**src/rtl/mac_pkg.sv**
```systemverilog
// Shared definitions for the mac datapath stages.
package mac_pkg;

  // Default widths used across the mac datapath.
  localparam int unsigned MAC_DATA_WIDTH = 2;
  localparam int unsigned MAC_OUT_WIDTH  = 4;
  localparam int unsigned MAC_ACC_WIDTH  = 8;

  // Smallest term counter that can hold the largest legal VEC_LEN (255).
  localparam int unsigned MAC_CNT_MIN_WIDTH = 8;

  // Accumulate stage states: building a sum, or holding a finished result.
  typedef enum logic {
    StAccum = 1'b0,
    StHold  = 1'b1
  } acc_state_e;

endpackage

```
**src/rtl/mac_acc_adder.sv**
```systemverilog
// Combinational unsigned adder with carry-out, shared by accumulate stages.
module mac_acc_adder #(
  parameter int unsigned W = 8
) (
  input  logic [W-1:0] a,
  input  logic [W-1:0] b,
  output logic [W-1:0] sum,
  output logic         carry
);

  // One extra bit captures the carry out of the top position.
  assign {carry, sum} = {1'b0, a} + {1'b0, b};

endmodule

```
**src/rtl/mac_dot_accum.sv**
```systemverilog
// Accumulates VEC_LEN consecutive mac terms into one dot-product result,
// presented on a valid/ready port with backpressure to the producer.
module mac_dot_accum
  import mac_pkg::*;
#(
  parameter int unsigned OUT_WIDTH = MAC_OUT_WIDTH,
  parameter int unsigned VEC_LEN   = 4,
  parameter int unsigned ACC_WIDTH = MAC_ACC_WIDTH,
  parameter int unsigned CNT_WIDTH = MAC_CNT_MIN_WIDTH
) (
  input  logic                 clk,
  input  logic                 reset,
  input  logic                 clear,
  input  logic                 in_valid,
  output logic                 in_ready,
  input  logic [OUT_WIDTH-1:0] in_data,
  output logic                 out_valid,
  input  logic                 out_ready,
  output logic [ACC_WIDTH-1:0] out_sum,
  output logic                 out_ovf,
  output logic [CNT_WIDTH-1:0] term_cnt
);

  localparam logic [CNT_WIDTH-1:0] LastCnt = CNT_WIDTH'(VEC_LEN - 1);

  acc_state_e           state_q, state_d;
  logic [ACC_WIDTH-1:0] acc_q, acc_d;
  logic                 ovf_q, ovf_d;
  logic [CNT_WIDTH-1:0] cnt_q, cnt_d;
  logic [ACC_WIDTH-1:0] sum_q, sum_d;
  logic                 sum_ovf_q, sum_ovf_d;

  logic                 in_fire, out_fire;
  logic [ACC_WIDTH-1:0] addend, add_sum;
  logic                 add_carry;

  assign out_valid = (state_q == StHold);
  assign in_ready  = !out_valid | out_ready;
  assign in_fire   = in_valid & in_ready;
  assign out_fire  = out_valid & out_ready;

  // Gate the term so in_data never reaches the adder unless it is being accepted.
  assign addend = in_fire ? ACC_WIDTH'(in_data) : '0;

  mac_acc_adder #(
    .W(ACC_WIDTH)
  ) u_adder (
    .a    (acc_q),
    .b    (addend),
    .sum  (add_sum),
    .carry(add_carry)
  );

  // Next-state: release results, accumulate terms, close a vector on the last term.
  always_comb begin
    state_d   = state_q;
    acc_d     = acc_q;
    ovf_d     = ovf_q;
    cnt_d     = cnt_q;
    sum_d     = sum_q;
    sum_ovf_d = sum_ovf_q;

    if (clear) begin
      state_d = StAccum;
      acc_d   = '0;
      ovf_d   = 1'b0;
      cnt_d   = '0;
    end else begin
      unique case (state_q)
        StAccum: ;
        StHold:  if (out_fire) state_d = StAccum;
        default: state_d = StAccum;
      endcase

      // In HOLD a term is only accepted alongside the release, and acc is
      // already zero there, so the same path starts the next vector.
      if (in_fire) begin
        if (cnt_q == LastCnt) begin
          sum_d     = add_sum;
          sum_ovf_d = ovf_q | add_carry;
          state_d   = StHold;
          acc_d     = '0;
          ovf_d     = 1'b0;
          cnt_d     = '0;
        end else begin
          acc_d = add_sum;
          ovf_d = ovf_q | add_carry;
          cnt_d = cnt_q + CNT_WIDTH'(1);
        end
      end
    end
  end

  // State and datapath registers with synchronous reset.
  always_ff @(posedge clk) begin
    if (reset) begin
      state_q   <= StAccum;
      acc_q     <= '0;
      ovf_q     <= 1'b0;
      cnt_q     <= '0;
      sum_q     <= '0;
      sum_ovf_q <= 1'b0;
    end else begin
      state_q   <= state_d;
      acc_q     <= acc_d;
      ovf_q     <= ovf_d;
      cnt_q     <= cnt_d;
      sum_q     <= sum_d;
      sum_ovf_q <= sum_ovf_d;
    end
  end

  assign out_sum  = sum_q;
  assign out_ovf  = sum_ovf_q;
  assign term_cnt = cnt_q;

endmodule

```
**config.mk**
```make
export PLATFORM = ihp-sg13g2
export DESIGN_NAME = mac_dot_accum
export DESIGN_NICKNAME = d
export VERILOG_FILES = /design/src/rtl/mac_pkg.sv /design/src/rtl/mac_acc_adder.sv /design/src/rtl/mac_dot_accum.sv
export SDC_FILE = /design/constraint.sdc
export NUM_CORES = 1
export LEC_CHECK = 0
export ABC_AREA = 1
export BUFFER_PORTS_ARGS = -buffer_cell sg13g2_buf_2
export CAP_MARGIN = 20
export CORE_ASPECT_RATIO = 1.1
export CORE_UTILIZATION = 50
export DETAILED_ROUTE_END_ITERATION = 7
export GPL_TIMING_DRIVEN = 1
export PLACE_DENSITY = 0.73
export SYNTH_ARGS = -nofsm -noshare
export SYNTH_HDL_FRONTEND = slang
export SYNTH_HIERARCHICAL = 1
export SYNTH_SLANG_ARGS = --single-unit
```
**constraint.sdc**
```tcl
create_clock -name clk -period 2.35 [get_ports clk]
set_clock_uncertainty 0.1 [all_clocks]
set_input_delay 0.5875 -clock clk [delete_from_list [all_inputs] [get_ports clk]]
set_output_delay 0.5875 -clock clk [all_outputs]
set_load 0.02 [all_outputs]
```
==> metrics.md, run 1 <==
| Metric | Value |
|---|---|
| Initial antenna violation count | 0 |
| TAP cells | 0 |
| Main synth FF type | dfrbpq_1 |
| Port Buffers | 27 |
| Post-DP HPWL | 3.61 mm |
| H-Tree Depth | 2 |
| Crit path launch type | primary input |
| Hold Crit Start | ovf_q |
| Post-CTS Resized | 0 |
| Number of global-route vias before repair | 1296 |
| Slew Viols, Final | 0 |
| First-pass detailed-route iteration total | 4 |
| Gpl congestion | 0.485 |
| Cell Area, Placed | 3310 um^2 |
| Fin crit period | 2060 ps |
| Reg-to-Reg Start | out_valid |
| Synth warn | 4 |
| CTS Root Cell | buf_4 |
| Final period util | 87.6% |
| CTS Buf Count | 5 |
| Syn avg cell area | 14.2 um^2 |
| Static Leak | 131 nW |
| Total GRT Usage | 5.77% |
| Placed insts | 262 |
| Worst-path clk slew | around 50 ps |
| DRC violations left | 0 |
| Worst slew pin tran | around 170 ps |
| Kind of end point of the critical path | flip-flop |
| Slew HR | 93.2% |
| Final std cells w/o fill | 268 |
| CTS Hold Bufs | 0 |
| Cell area after layout | 3390 um^2 |
| Final setup viols | 0 |
| Row count | 20 |
| Status | completed |
| Critical path arrival | a little over 2000 ps |
| Die area | 12000 um^2 |
| DR iter-0 viols | 28 |
| First-pass GRT wire length | 7.50 mm |
| Critical-path maximum fanout | 8 |
| Core area | 5330 um^2 |
| Nets | 278 |
| Post-Route WL | around 4.4 mm |
| Ant diodes | 0 |
| Setup slack after layout | 291 ps |
| Worst hold margin | 205 ps |
| Power per cell area | roughly 260 nW/um^2 |
| F_max | about 490 MHz |
| Critical Path RT | 2330 ps |
| Setup Buffers After CTS | 0 |
| Max-fanout violation count | 0 |
| RSZ-0062 raised after global routing | no |
| Max-cap violation count | 0 |
| Peak supply drop | approximately 1500 uV |
| Final Hold Fails | 0 |
| TNS Setup | 0 ps |
| IO Pins | 28 |
| #FFs+latches synth | 27 |
| Pin count of the biggest net entering global routing | 9 |
| Worst-Skew Late Latency | between 150 and 200 ps |
| WL/cell | 16.6 um |
| Initial core utilization | 52.2% |
| Vias after detailed routing | 1287 |
| Final ANT Viol Nets | 0 |
| Share of layout cells above drive strength 1 | between 10% and 20% |
| Bufs on Longest Clock Path | 2 |
| CTS tree | done |
| Seq/Total Area, Yosys | 47.5% |
| Worst setup startpoint | out_ready |
| Cells after synthesis | a little under 200 |
| CP Class | primary input to flip-flop |
| Synth Cell Area | 2780 um^2 |
| Die W | between 100 and 150 um |
| Die height | 113 um |
| Hold WC Path Type | flip-flop to flip-flop |
| CTS Sinks | 27 |
| Gr ovfl total | 0 |
| Pre-CTS setup slack | approximately 96 ps |
| Synth unique cells | 21 |
| Synth-to-layout area growth | 21.6% |
| Post-DR vias/cell | 4.80 |
==> synth_stat cells, drive strengths merged (2+ instances only) <==
cell | instances | area, um^2
nor3 | 15 | 143
nand4 | 10 | 109
dfrbpq | 27 | 1320
buf | 3 | 25.4
nand3 | 4 | 36.3
xor2 | 12 | 174
o21ai | 2 | 18.1
inv | 17 | 94.3
a21oi | 2 | 18.1
nand2 | 39 | 334
nor2b | 8 | 72.6
nor2 | 52 | 388
nand2b | 2 | 18.1
==> final timing paths <==
kind	depth (start not counted)	slack [ps]	end
worst max-delay path	22	290	out_sum[7]
worst min-delay path	2	200	ovf_q
worst max register to register	20	580	out_sum[7]
worst min register to register	2	200	ovf_q
==> stage by stage <==
stage / power (mW) / util [%]
finish: 0.877 / 63.5
global placement: 0.710 / 62.0
floorplan: 0.693 / -
global route: 0.909 / 63.5
CTS: 0.884 / 63.5
detailed placement: 0.711 / 62.0
==> per-layer routing <==
| layer | vias up | wire, um | global-route usage, % |
|---|---|---|---|
| Metal4 | 0 | 62 | 0 |
| Metal5 | - | 0 | 0 |
| Metal2 | 529 | 2660 | 15.9 |
| Metal1 | 750 | - | - |
| Metal3 | 8 | 1730 | 8.19 |
==> report_power, final <==
| part | internal [mW] | switching [mW] | total (mW) |
|---|---|---|---|
| Sequential | 0.628 | 0.00425 | 0.632 |
| Clock | 0.0800 | 0.0929 | 0.173 |
| Combinational | 0.0262 | 0.0449 | 0.0712 |
| Total | 0.734 | 0.142 | 0.877 |
==> critical path, cell delays in order <==
cell and delay, ps:
buf_2 50, inv_1 30, nand2_2 50, nand2_2 120
nor2b_1 150, nand2_2 90, o21ai_1 140, nand2_1 90
nand2_2 50, nand2_2 50, nand2_2 50, nand2_2 50
nand2_2 40, nand2_2 50, nand2_2 40, nand2_2 50
nand3_1 40, nand2_1 70, inv_1 50, nand4_1 100
nand2_1 50, nor2_1 30
==> area by class of cell <==
cell class	count	area (um^2)
flip-flops and latches	27	1320
inverters	17	94.3
fillers	304	1950
tie cells	35	254
repair buffers	36	310
clock inverters	1	5.44
multi-input cells	147	1330
clock buffers	5	72.6
==> cell families (layout without fill, tap and decap cells) <==
family | after synthesis | after routing | synth area share (%)
AND/OR/NAND/NOR | 130 | 130 | 39.6
XOR/XNOR | 13 | 13 | 6.78
buffers and inverters | 20 | 59 | 4.30
flip-flops | 27 | 27 | 47.5
AO/OA/AOI/OAI | 4 | 4 | 1.30
other | 2 | 35 | 0.522
==> layout by cell type, fill, tap and decap left out, types with 2 or more instances in the layout <==
cell	count
nor2_1	49
dfrbpq_1	27
tiehi	27
buf_2	27
nand2_1	25
inv_1	17
nand2_2	14
nor3_1	14
xor2_1	12
nand4_1	10
buf_1	9
nor2b_1	8
tielo	8
buf_4	5
nand3_1	4
nor2_2	3
nand2b_1	2
o21ai_1	2
a21oi_1	2
==> sequential cells by signal, indices dropped and copies added (netlist names) <==
name / count
ovf_q: 1
term_cnt: 8
acc_q: 8
out_sum: 8
out_valid: 1
out_ovf: 1
Power figures use the tool's default switching activity.
==> run 2, diff against run 1 <==
--- a/config.mk
+++ b/config.mk
@@ -5,14 +5,14 @@
 export SDC_FILE = /design/constraint.sdc
 export NUM_CORES = 1
 export LEC_CHECK = 0
-export ABC_AREA = 1
 export BUFFER_PORTS_ARGS = -buffer_cell sg13g2_buf_2
 export CAP_MARGIN = 20
 export CORE_ASPECT_RATIO = 1.1
+export CORE_MARGIN = 25
 export CORE_UTILIZATION = 50
 export DETAILED_ROUTE_END_ITERATION = 7
 export GPL_TIMING_DRIVEN = 1
-export PLACE_DENSITY = 0.73
+export PLACE_DENSITY = 0.72
 export SYNTH_ARGS = -nofsm -noshare
 export SYNTH_HDL_FRONTEND = slang
 export SYNTH_HIERARCHICAL = 1
==> metrics.md, run 2 <==
| Metric | Value |
|---|---|
| CTS Buf Count | 5 |
| Worst hold margin | 210 ps |
| Max-fanout violation count | 0 |
| Yosys top cell by area | dfrbpq_1 |
| Critical path arrival | slightly above 2000 ps |
| Critical Path RT | 2320 ps |
| IO Pins | 28 |
| CP bufs+invs | 2 |
| Seq/Total Area, Yosys | a little over two fifths |
| Vias after detailed routing | 1510 |
| Initial core utilization | 53.1% |
| Static Leak | 147 nW |
| Slowest cell on the critical path | o21ai_1 |
| Power per cell area | 231 nW/um^2 |
| Placed insts | 284 |
| Total GRT Usage | 5.07% |
| Pin count of the biggest net entering global routing | 9 |
| Most frequent cells in the layout | buf_2, dfrbpq_1, tiehi |
| Worst-Skew Late Latency | approximately 200 ps |
| CP Class | primary input to flip-flop |
| Slew HR | 89.3% |
| Number of global-route vias before repair | 1626 |
| Main synth FF type | dfrbpq_1 |
| Synth-to-layout area growth | 19.8% |
| Final setup viols | 0 |
| Cell area after layout | 3800 um^2 |
| Area share of the largest cell type after synthesis | between 40% and 50% |
| Bufs on Longest Clock Path | 2 |
| Cell Area, Placed | approximately 3700 um^2 |
| Internal | 731 uW |
| Finished Core Util | 63.6% |
| Post-DR vias/cell | 5.21 |
| DRC violations left | 0 |
| Hold WC Path Type | flip-flop to flip-flop |
| Crit path launch type | primary input |
| Slew Viols, Final | 0 |
| #FFs+latches synth | 27 |
| Die area | ~17000 um^2 |
| RSZ-0062 raised after global routing | no |
| Post-DP HPWL | about 4.7 mm |
| Final std cells w/o fill | 290 |
| Combinational fraction of design power | 8.1% |
| CTS Root Cell | buf_4 |
| Initial antenna violation count | 0 |
| Syn avg cell area | 15.3 um^2 |
| Gpl congestion | 0.500 |
| Worst slew pin tran | 267 ps |
| H-Tree Depth | 2 |
| Share of layout cells above drive strength 1 | 18.6% |
| CP cell instances | buf_2 -> inv_1 -> nor2_2 -> and2_1 -> a22oi_1 -> nor3_2 -> o21ai_1 -> nand3_1 -> nand4_1 -> nor3_2 -> nand4_1 -> a21oi_1 |
| Synth warn | 4 |
| Most frequent cell after synthesis | dfrbpq_1 |
| Core area | between 5000 and 6000 um^2 |
| TNS Setup | 0 ps |
| CP max stage delay | 160 ps |
| Flop-to-flop setup slack | ~570 ps |
| Die height | between 100 and 150 um |
| Final Hold Fails | 0 |
| CP delay by family, top | simple AND/OR/NAND/NOR gates |
| Status | completed |
| Final ANT Viol Nets | 0 |
| Worst-path clk slew | 40 ps |
| Sequential power share | 71.6% |
| Critical-path maximum fanout | 6 |
| Nets | 300 |
| Row count | 21 |
| Commonest non-fill, non-tap cell in the layout | buf_2 |
| Gr ovfl total | 0 |
| CTS tree | done |
| Port Buffers | 27 |
| CTS Hold Bufs | 0 |
| Fin crit period | 2080 ps |
| Kind of end point of the critical path | flip-flop |
| Cells after synthesis | 207 |
| WL/cell | 20.0 um |
| Synth Cell Area | between 3000 and 4000 um^2 |
| Synth unique cells | 34 |
| CTS Sinks | 27 |
| Synth area leaders | dfrbpq_1, xnor2_1, nand2_1 |
| Sw Share | 16.9% |
| Switching power | 149 uW |
| Clock power frac | 20.3% |
| Ant diodes | 0 |
| Post-CTS Resized | 0 |
| Post-synth top cells | dfrbpq_1, nand2_1, nor2_1, a21oi_1 |
| Die W | 126 um |
| Post-Route WL | 5.80 mm |
| Final period util | 88.6% |
| Peak supply drop | 1490 uV |
| Max-cap violation count | 0 |
| DR iter-0 viols | 74 |
| First-pass detailed-route iteration total | 4 |
| TAP cells | 0 |
| Setup Buffers After CTS | 0 |
| First-pass GRT wire length | 9.74 mm |
| F_max | between 400 and 500 MHz |
==> run 2: worst paths after layout <==
path,start,end,cells past startpoint
max,in_valid,out_sum[7],12
min reg2reg,out_sum[4],out_sum[4],2
max reg2reg,out_valid,out_sum[7],11
min,out_sum[4],out_sum[4],2
==> run 2: cell families (layout without fill, tap and decap cells) <==
| kind of cell | Yosys count | in the layout | synth area share (%) |
|---|---|---|---|
| DFF | 27 | 27 | 41.7 |
| other | 2 | 48 | 0.457 |
| buffers and inverters | 14 | 51 | 4.97 |
| and+or+nand+nor | 97 | 97 | 28.0 |
| xor gates and xnor gates | 22 | 22 | 10.1 |
| AOI/OAI and AO/OA | 45 | 45 | 14.9 |
==> run 2: final cells by class <==
cell class / count / area [um^2]
Inverter: 6 / 39.9
Fill cell: 342 / 2180
Clock buffer: 5 / 72.6
Tie cell: 48 / 348
Timing Repair Buffer: 39 / 334
Clock inverter: 1 / 5.44
Sequential cell: 27 / 1320
Multi-Input combinational cell: 164 / 1680
==> run 2: metal layers <==
metal | GRT usage [%] | up-vias | wire, um
Metal3 | 7.61 | 15 | 2460
Metal1 | - | 852 | -
Metal2 | 13.3 | 643 | 3280
Metal5 | 0 | - | 0
Metal4 | 0 | 0 | 55
==> run 2: worst min-delay path, stage by stage, from the launching register on <==
cell and delay [ps]:
dfrbpq_1 180, o21ai_1 40, a21oi_1 50
==> run 2: through the flow <==
step	setup WS (ps)	total power [mW]
2_1_floorplan	215	0.692
3_3_place_gp	140	0.708
3_5_place_dp	98.5	0.709
4_1_cts	297	0.885
5_1_grt	99.7	0.916
6_report	268	0.880
==> run 2: power groups by stage <==
stage / clock network, mW / registers, mW / logic [mW]
after CTS: 0.185 / 0.629 / 0.0706
after floorplan: 0 / 0.638 / 0.0532
after detailed placement: 0 / 0.639 / 0.0702
after global placement: 0 / 0.638 / 0.0695
final: 0.179 / 0.629 / 0.0716
after global routing: 0.206 / 0.628 / 0.0817
==> run 3, diff against run 2 <==
--- a/config.mk
+++ b/config.mk
@@ -12,6 +12,7 @@
 export CORE_UTILIZATION = 50
 export DETAILED_ROUTE_END_ITERATION = 7
 export GPL_TIMING_DRIVEN = 1
+export MAX_ROUTING_LAYER = Metal4
 export PLACE_DENSITY = 0.72
 export SYNTH_ARGS = -nofsm -noshare
 export SYNTH_HDL_FRONTEND = slang
==> metrics.md, run 3 (synthesized netlist as in run 2, its figures left out) <==
| Metric | Value |
|---|---|
| Die area | 16800 um^2 |
| Post-DR vias/cell | 5.22 |
| H-Tree Depth | 2 |
| Pin count of the biggest net entering global routing | 9 |
| Slew Viols, Final | 0 |
| CP max stage delay | 160 ps |
| Sequential power share | 71.7% |
| Ant diodes | 0 |
| RSZ-0062 raised after global routing | no |
| Crit path launch type | primary input |
| CTS Root Cell | buf_4 |
| Hold path endpoint | ovf_q |
| Peak supply drop | around 1500 uV |
| Setup slack after layout | 279 ps |
| Sw Share | between 10% and 20% |
| CTS tree | done |
| Critical Path RT | 2320 ps |
| Die height | 134 um |
| Worst-path clk slew | about 50 ps |
| Initial antenna violation count | 0 |
| Most frequent cells in the layout | buf_2, dfrbpq_1, tiehi |
| Hold WC Path Type | flip-flop to flip-flop |
| Flop-to-flop setup slack | 580 ps |
| F_max | 483 MHz |
| Placed insts | roughly 280 |
| Number of global-route vias before repair | 1652 |
| TAP cells | 0 |
| Critical path arrival | 2040 ps |
| Die W | 126 um |
| Row count | 21 |
| Commonest non-fill, non-tap cell in the layout | buf_2 |
| WL/cell | 19.9 um |
| Slowest cell on the critical path | o21ai_1 |
| Worst slew pin tran | ~260 ps |
| Fin crit period | between 2000 and 2500 ps |
| Bufs on Longest Clock Path | 2 |
| Reg-to-Reg Start | out_valid |
| CTS Sinks | 27 |
| Hold Crit Start | ovf_q |
| Switching power | 147 uW |
| Hold path cells | 2 |
| IO Pins | 28 |
| First-pass detailed-route iteration total | 4 |
| Post-CTS Resized | 0 |
| FF-to-FF path depth | 11 |
| Critical-path maximum fanout | 6 |
| Status | completed |
| Vias after detailed routing | 1515 |
| RR Endpoint | out_sum[7] |
| Final setup viols | 0 |
| Post-DP HPWL | 4.71 mm |
| Power per cell area | around 230 nW/um^2 |
| Gr ovfl total | 0 |
| Max-cap violation count | 0 |
| First-pass GRT wire length | 9.73 mm |
| Synth-to-layout area growth | 19.8% |
| Gpl congestion | about 0.62 |
| Combinational fraction of design power | 8.2% |
| Initial core utilization | 53.1% |
| Static Leak | 147 nW |
| Total GRT Usage | 7.04% |
| DR iter-0 viols | 71 |
| Final std cells w/o fill | slightly below 300 |
| Clock power frac | just over 20% |
| Setup Buffers After CTS | 0 |
| CP cell instances | buf_2 -> inv_1 -> nor2_2 -> and2_1 -> a22oi_1 -> nor3_2 -> o21ai_1 -> nand3_1 -> nand4_1 -> nor3_2 -> nand4_1 -> a21oi_1 |
| Post-Route WL | 5.78 mm |
| Final ANT Viol Nets | 0 |
| Slew HR | about nine tenths |
| Share of layout cells above drive strength 1 | 18.6% |
| Worst-Skew Late Latency | approximately 200 ps |
| Core area | ~6000 um^2 |
| DRC violations left | 0 |
| CP Class | primary input to flip-flop |
| Final total power | 878 uW |
| TNS Setup | 0 ps |
| Max-fanout violation count | 0 |
| CTS Hold Bufs | 0 |
| Port Buffers | 27 |
| Kind of end point of the critical path | flip-flop |
| Final period util | 88.1% |
| CTS Buf Count | 5 |
| Final Hold Fails | 0 |
| Internal | roughly 730 uW |
| Nets | 300 |
| Pre-CTS setup slack | 98.5 ps |
run 3: cell counts in the layout (fill, tap and decap cells not counted):
Identical to the previous run, type by type.
run 3: how the worst max path moves through the flow:
stage	to	cells after the start	slack, ps	startpoint
floorplan	out_ovf	13	220	out_ready
global placement	out_sum[7]	12	140	in_valid
detailed placement	out_sum[7]	12	100	in_valid
CTS	out_sum[7]	12	300	in_valid
global route	out_sum[7]	12	100	in_valid
finish	out_sum[7]	12	280	in_valid
run 3: final cells by class:
cell class | count | area, um^2
fillers | 342 | 2180
multi-input cells | 164 | 1680
flip-flops and latches | 27 | 1320
tie cells | 48 | 348
repair buffers | 39 | 334
clock buffers | 5 | 72.6
inverters | 6 | 39.9
clock inverters | 1 | 5.44
run 3: critical path: cells and delay by family:
| family | cells | cell delay [ps] |
|---|---|---|
| and+or+nand+nor | 7 | 900 |
| AOI/OAI and AO/OA | 3 | 370 |
| buffers and inverters | 2 | 160 |
run 3: stage by stage:
stage / cell area [um^2] / hold WS (ps) / utilization [%]
2_1_floorplan: 3510 / 176 / -
3_3_place_gp: 3720 / 188 / 62.3
3_5_place_dp: 3720 / 196 / 62.3
4_1_cts: 3800 / 214 / 63.6
5_1_grt: 3800 / 227 / 63.6
6_report: 3800 / 210 / 63.6
run 3: power groups by stage:
stage / sequential [mW] / clock [mW] / combinational, mW
6_report: 0.629 / 0.177 / 0.0718
4_1_cts: 0.629 / 0.185 / 0.0706
3_3_place_gp: 0.638 / 0 / 0.0695
2_1_floorplan: 0.638 / 0 / 0.0532
5_1_grt: 0.628 / 0.206 / 0.0817
3_5_place_dp: 0.639 / 0 / 0.0702
run 3: metal layers:
| metal | vias up | wire length (um) | global-route usage [%] |
|---|---|---|---|
| Metal5 | - | 0 | - |
| Metal4 | 0 | 21 | 0 |
| Metal3 | 8 | 2400 | 7.64 |
| Metal2 | 654 | 3360 | 13.3 |
| Metal1 | 853 | - | - |
